==> src/rtl/conv_pool_writeback_pkg.sv <==
// rtl/conv_pool_writeback_pkg.sv - shared parameters and FSM encoding for conv_pool_writeback
//
// Purpose: default geometry and width values for the writeback block, plus the
//          IDLE/RUN/DONE state encoding. No ports.
package conv_pool_writeback_pkg;

  localparam int CPW_DATA_WIDTH             = 16;
  localparam int CPW_ACC_WIDTH              = 32;
  localparam int CPW_FRAC_SHIFT             = 8;
  localparam int CPW_OUT_FEATURE_WIDTH      = 8;
  localparam int CPW_OUT_FEATURE_WIDTH_POOL = CPW_OUT_FEATURE_WIDTH / 2;
  localparam int CPW_NUM_MAPS               = 4;
  localparam int CPW_OUT_ADDR_WIDTH         = 8;

  typedef enum logic [1:0] {
    ST_IDLE = 2'd0,
    ST_RUN  = 2'd1,
    ST_DONE = 2'd2
  } state_t;

endpackage

==> src/rtl/conv_pool_writeback_requant_relu_sat.sv <==
// rtl/conv_pool_writeback_requant_relu_sat.sv - accumulator requantise, ReLU and saturate
//
// Purpose: combinational arithmetic shift of the MAC accumulator, clamp negatives
//          to zero, saturate to the largest positive DATA_WIDTH value.
// Ports:
//   acc  in  ACC_WIDTH   signed accumulator result
//   q    out DATA_WIDTH  requantised non-negative pixel
module requant_relu_sat #(
  parameter int ACC_WIDTH  = 32,
  parameter int DATA_WIDTH = 16,
  parameter int FRAC_SHIFT = 8
) (
  input  logic signed [ACC_WIDTH-1:0]  acc,
  output logic        [DATA_WIDTH-1:0] q
);

  localparam logic signed [ACC_WIDTH-1:0] MAX_Q =
    {{(ACC_WIDTH-DATA_WIDTH+1){1'b0}}, {(DATA_WIDTH-1){1'b1}}};

  logic signed [ACC_WIDTH-1:0] shifted;

  assign shifted = acc >>> FRAC_SHIFT;

  always_comb begin
    q = shifted[DATA_WIDTH-1:0];
    if (shifted[ACC_WIDTH-1]) begin
      q = '0;
    end else if (shifted > MAX_Q) begin
      q = {1'b0, {(DATA_WIDTH-1){1'b1}}};
    end
  end

endmodule

==> src/rtl/conv_pool_writeback.sv <==
// rtl/conv_pool_writeback.sv - requantise, ReLU, 2x2 max-pool and write conv output maps
//
// Purpose: takes one accumulated pixel per accum_sload (raster order, map after
//          map), requantises it, max-pools 2x2/stride 2 and writes pooled pixels
//          to the output memory. pool_done is sticky after the last map.
// Ports:
//   clock, reset      clock and asynchronous active-high reset
//   enable            arms the block (IDLE->RUN)
//   accum_sload       one-cycle pulse, accum_result valid
//   accum_result      signed accumulated conv pixel
//   out_wren          one-cycle write strobe to output memory
//   out_addr/out_data write address and pooled pixel (hold between writes)
//   pool_done         sticky, all maps written
//   overrun           sticky, accum_sload seen while not accepting pixels
module conv_pool_writeback
  import conv_pool_writeback_pkg::*;
#(
  parameter int DATA_WIDTH             = CPW_DATA_WIDTH,
  parameter int ACC_WIDTH              = CPW_ACC_WIDTH,
  parameter int FRAC_SHIFT             = CPW_FRAC_SHIFT,
  parameter int OUT_FEATURE_WIDTH      = CPW_OUT_FEATURE_WIDTH,
  parameter int OUT_FEATURE_WIDTH_POOL = CPW_OUT_FEATURE_WIDTH_POOL,
  parameter int NUM_MAPS               = CPW_NUM_MAPS,
  parameter int OUT_ADDR_WIDTH         = CPW_OUT_ADDR_WIDTH
) (
  input  logic                      clock,
  input  logic                      reset,
  input  logic                      enable,
  input  logic                      accum_sload,
  input  logic [ACC_WIDTH-1:0]      accum_result,
  output logic                      out_wren,
  output logic [OUT_ADDR_WIDTH-1:0] out_addr,
  output logic [DATA_WIDTH-1:0]     out_data,
  output logic                      pool_done,
  output logic                      overrun
);

  localparam int COL_W = $clog2(OUT_FEATURE_WIDTH);
  localparam int MAP_W = (NUM_MAPS > 1) ? $clog2(NUM_MAPS) : 1;

  function automatic logic [DATA_WIDTH-1:0] max2(input logic [DATA_WIDTH-1:0] a,
                                                 input logic [DATA_WIDTH-1:0] b);
    return (a > b) ? a : b;
  endfunction

  state_t state;

  // Input-side position counters
  logic [COL_W-1:0] col;
  logic [COL_W-1:0] row;
  logic [MAP_W-1:0] map;
  // Set once the final pixel of the run is taken; later pulses are overruns
  logic             last_in;

  // Stage 1 registers
  logic                  s1_valid;
  logic [DATA_WIDTH-1:0] s1_q;
  logic [COL_W-1:0]      s1_col;
  logic [COL_W-1:0]      s1_row;
  logic [MAP_W-1:0]      s1_map;
  logic                  s1_last;

  // Stage 2 state
  logic [DATA_WIDTH-1:0] hold_q;
  logic                  s2_last;
  logic [DATA_WIDTH-1:0] linebuf [OUT_FEATURE_WIDTH_POOL];

  logic [DATA_WIDTH-1:0]     q_c;
  logic [OUT_ADDR_WIDTH-1:0] addr_c;
  logic                      accept;
  logic                      col_last;
  logic                      row_last;
  logic                      map_last;

  requant_relu_sat #(
    .ACC_WIDTH (ACC_WIDTH),
    .DATA_WIDTH(DATA_WIDTH),
    .FRAC_SHIFT(FRAC_SHIFT)
  ) u_requant (
    .acc(accum_result),
    .q  (q_c)
  );

  assign accept   = accum_sload && (state == ST_RUN) && !last_in;
  assign col_last = (col == COL_W'(OUT_FEATURE_WIDTH - 1));
  assign row_last = (row == COL_W'(OUT_FEATURE_WIDTH - 1));
  assign map_last = (map == MAP_W'(NUM_MAPS - 1));

  assign addr_c = OUT_ADDR_WIDTH'(s1_map) *
                    OUT_ADDR_WIDTH'(OUT_FEATURE_WIDTH_POOL * OUT_FEATURE_WIDTH_POOL)
                + OUT_ADDR_WIDTH'(s1_row >> 1) * OUT_ADDR_WIDTH'(OUT_FEATURE_WIDTH_POOL)
                + OUT_ADDR_WIDTH'(s1_col >> 1);

  always_ff @(posedge clock or posedge reset) begin
    if (reset) begin
      state     <= ST_IDLE;
      col       <= '0;
      row       <= '0;
      map       <= '0;
      last_in   <= 1'b0;
      s1_valid  <= 1'b0;
      s1_q      <= '0;
      s1_col    <= '0;
      s1_row    <= '0;
      s1_map    <= '0;
      s1_last   <= 1'b0;
      hold_q    <= '0;
      s2_last   <= 1'b0;
      out_wren  <= 1'b0;
      out_addr  <= '0;
      out_data  <= '0;
      pool_done <= 1'b0;
      overrun   <= 1'b0;
    end else begin
      out_wren <= 1'b0;
      s1_valid <= accept;
      s2_last  <= s1_valid && s1_last;

      case (state)
        ST_IDLE: if (enable) state <= ST_RUN;
        ST_RUN: begin
          // s2_last is high the cycle the final write is on the outputs
          if (s2_last) begin
            state     <= ST_DONE;
            pool_done <= 1'b1;
          end
        end
        ST_DONE: state <= ST_DONE;
        default: state <= ST_IDLE;
      endcase

      if (accum_sload && !accept) overrun <= 1'b1;

      // Stage 1: capture the requantised pixel with its position, then advance
      if (accept) begin
        s1_q    <= q_c;
        s1_col  <= col;
        s1_row  <= row;
        s1_map  <= map;
        s1_last <= col_last && row_last && map_last;
        if (col_last) begin
          col <= '0;
          if (row_last) begin
            row <= '0;
            if (map_last) begin
              map     <= '0;
              last_in <= 1'b1;
            end else begin
              map <= map + 1'b1;
            end
          end else begin
            row <= row + 1'b1;
          end
        end else begin
          col <= col + 1'b1;
        end
      end

      // Stage 2: pooling by (row parity, col parity); the even-row/odd-col case
      // only updates the line buffer, handled in the block below.
      if (s1_valid) begin
        case ({s1_row[0], s1_col[0]})
          2'b00: hold_q <= s1_q;
          2'b10: hold_q <= max2(linebuf[s1_col[COL_W-1:1]], s1_q);
          2'b11: begin
            out_wren <= 1'b1;
            out_data <= max2(hold_q, s1_q);
            out_addr <= addr_c;
          end
          default: ;
        endcase
      end
    end
  end

  // Line buffer holds the top-row pair max for each pooled column; contents
  // are don't-care after reset, so it carries no reset.
  always_ff @(posedge clock) begin
    if (s1_valid && !s1_row[0] && s1_col[0]) begin
      linebuf[s1_col[COL_W-1:1]] <= max2(hold_q, s1_q);
    end
  end

endmodule
==> config.mk <==
export PLATFORM = ihp-sg13g2
export DESIGN_NAME = conv_pool_writeback
export DESIGN_NICKNAME = d
export VERILOG_FILES = /design/src/rtl/conv_pool_writeback_pkg.sv /design/src/rtl/conv_pool_writeback_requant_relu_sat.sv /design/src/rtl/conv_pool_writeback.sv
export SDC_FILE = /design/constraint.sdc
export NUM_CORES = 1
export LEC_CHECK = 0
export BUFFER_PORTS_ARGS = -buffer_cell sg13g2_buf_4
export CORE_AREA = 18 18 177 180
export CTS_BUF_LIST = sg13g2_buf_16
export CTS_CLUSTER_SIZE = 4
export DETAILED_ROUTE_END_ITERATION = 8
export DIE_AREA = 0 0 195 198
export PLACE_DENSITY = 0.89
export SLEW_MARGIN = 20
export SYNTH_ARGS = -nofsm -noshare
export SYNTH_HDL_FRONTEND = slang
export SYNTH_HIERARCHICAL = 1
export SYNTH_SLANG_ARGS = --single-unit
export TNS_END_PERCENT = 5
==> constraint.sdc <==
create_clock -name clock -period 2.9 [get_ports clock]
set_input_delay 0.145 -clock clock [delete_from_list [all_inputs] [get_ports clock]]
set_output_delay 0.145 -clock clock [all_outputs]
set_load 0.1 [all_outputs]
==> results.yml <==
power:
  ir_drop_v: 0.00833
  p_comb_frac: 0.340
  seqPwrFrac: 0.370
  swShare: 0.316
  p_leak_uw: 0.623
  pwr-share-clk: 0.290
  p_switching_uw: 3610
  p_int_uw: 7830
  powerDensity_nw_per_um2: 643
timing:
  setup_viol: 0
  max_freq_mhz: 406
  rsz0062_at_grt: "no"
  fin_ws_ns: 0.436
  worstMarginPinSlew_ns: 0.650
  drv_fanout: 1
  slew-limit-headroom: 0.741
  slew_violations: 0
  setup_tns_ns: 0
  fin_crit_sh: 0.849
  period_needed_ns: 2.46
  hold_viol_final: 0
  finClkSkew_ns: 0.00556
logic_synthesis:
  synthFlopType: "dfrbpq_1"
  synthCells: 781
  ys_seq_area_frac: 0.480
  synth_warnings: 4
  synth_area_um2: 14600
  synth.distinct_cells: 37
  synth-seq-cells: 143
  avgSynthCellArea_um2: 18.7
global_routing:
  antenna_found_initial: 0
  grt_pass1_wl_um: 42400
  first_global_vias: 6379
  grt_max_degree: 17
  grt_use_total: 0.0935
  overflow: 0
detailed_routing:
  routed_wirelength_um: 26200
  drc: 0
  drt_iter0_markers: 384
  first_pass_iters: 4
  dr_total_vias: 6142
  wl_per_cell_um: 27.0
  viasPerCell: 6.35
  ant_nets: 0
critical_path:
  crit_slowest_cell: "a221oi_1"
  cp_max_fo: 8
  cp-end-kind: "flop"
  worstSetupStartpointType: "flop"
  max_stage_delay_ns: 0.46
  critPathKind: "flop to flop"
  cp.required_ns: 3.06
  path_cells: "nand2b_2, nand4_1, or4_1, nor4_2, buf_2, buf_1, nor3_2, a221oi_1, mux2_1"
  crit_arrival_ns: 2.62
  regToRegSetupSlack_ns: 0.44
die:
  dieWidth_um: 195
  start_util: 0.580
  core-area_um2: 25100
  rows: 42
  ioPinCount: 63
  die_y_um: 198
  n_tap_cell: 0
  die_area_um2: 38600
clock_network:
  post_cts.repair.setup_buffers: 0
  numCtsBuffers: 49
  cts_resized: 0
  clockBufferDepth: 3
  cts-root-buf: "buf_16"
  cts_tree: "done"
  htree_levels: 5
  clkTransAtPathRegs_ns: 0.02
  clkLatencyLatePin_ns: 0.29
  cts_hold_buf: 0
  clock-sinks: 143
placed_design:
  globalplace.congestion: 0.500
  place_inst: 904
  dpl_worst_slack_ns: 0.509
  port_buffers: 52
  dp_hpwl_um: 19300
hold_path:
  hold_path_class: "input port to flop"
status:
  status: "complete, but fails checks"
  violations: "max-fanout violations"
finish:
  syn2layout_area_growth_pct: 22.0
  drive_above_1_share: 0.147
  nets: 991
  n_antenna_cell: 0
  final_cell_count_no_fill: 968
  final_common_cell: "dfrbpq_1"
  layout_common_cells: "143 x dfrbpq_1, 89 x mux2_1, 71 x nand2_1, 64 x tiehi"
run:
  maxCapViolations: 0
==> power groups by stage <==
stage / registers [uW] / logic (uW) / clock network (uW)
6_report: 4230 / 3890 / 3320
5_1_grt: 4300 / 4220 / 3440
4_1_cts: 4230 / 3870 / 3330
3_5_place_dp: 4240 / 3810 / 0
3_3_place_gp: 4200 / 3700 / 0
2_1_floorplan: 4530 / 2710 / 0
==> final timing paths <==
path                                             to                   start  cells past startpoint
setup / recovery           linebuf[3][13]$_DFFE_PP_  hold_q[12]$_DFFE_PP0P_                      9
hold / removal                 state[0]$_DFFE_PP0P_                  enable                      3
setup reg to reg           linebuf[3][13]$_DFFE_PP_  hold_q[12]$_DFFE_PP0P_                      9
hold reg to reg                state[0]$_DFFE_PP0P_    state[1]$_DFFE_PP0P_                      1
max in group asynchronous   out_data[8]$_DFFE_PP0P_                   reset                      5
min in group asynchronous   out_addr[5]$_DFFE_PP0P_                   reset                      2
==> registers in the layout, indices dropped and copies added, names as in the netlist, 2 cells and up <==
name      flops
col           3
hold_q       16
linebuf      64
map           2
out_addr      6
out_data     16
row           3
s1_col        3
s1_map        2
s1_q         16
s1_row        3
state         2
==> through the flow <==
step	cell area, um^2	hold WS (ns)	utilization	power [uW]
3_3_place_gp	15500	0.258	0.616	7900
6_report	17800	0.0546	0.707	11400
2_1_floorplan	15000	0.250	-	7240
3_5_place_dp	15500	0.272	0.616	8050
4_1_cts	17800	0.0314	0.707	11400
5_1_grt	17800	0.0418	0.707	12000
==> synthesized netlist by cell type, types with 8 or more instances <==
library cell,n,share of area
dfrbpq_1,143,0.48
mux2_1,89,0.11
nand2_1,71,0.035
nor2_1,49,0.024
inv_1,47,0.018
o21ai_1,46,0.029
buf_1,29,0.014
nand2b_1,29,0.018
a21oi_1,25,0.016
a221oi_1,22,0.022
nand3_1,21,0.013
nor3_1,20,0.012
a22oi_1,19,0.014
xnor2_1,17,0.017
mux4_1,16,0.042
nand3b_1,16,0.014
buf_8,13,0.021
a21oi_2,12,0.012
nor2b_1,12,0.0075
buf_4,11,0.011
and2_1,9,0.0056
nor3_2,9,0.010
nor4_2,8,0.012
==> metal layers <==
metal   vias up  wire length, um  GRT usage
Metal1     3158                -          -
Metal3      196            11600      0.148
Metal2     2783            13300      0.231
Metal5        -               37          0
Metal4        5             1200    0.00580
==> critical path, delay by kind of cell (launching register included) <==
kind,cells,cell delay (ns)
AND/OR/NAND/NOR,5,1.09
AO/OA/AOI/OAI,1,0.46
buffers and inverters,2,0.35
flip-flops,1,0.23
multiplexers,1,0.20
==> cell families after synthesis <==
kind of cell	share of synthesized area
simple gates	0.174
flops	0.480
compound gates	0.0974
buf+inv	0.0745
mux	0.153
xor+xnor	0.0199
other cells	0.00149
==> layout make-up <==
class,count,area (um^2)
repair buffers,121,1270
clock inverters,15,81.6
tie cells,67,486
flip-flops and latches,143,7010
inverters,47,256
clock buffers,49,2220
multi-input cells,526,6470
fillers,1021,7360
(Power assumes the default switching activity.)
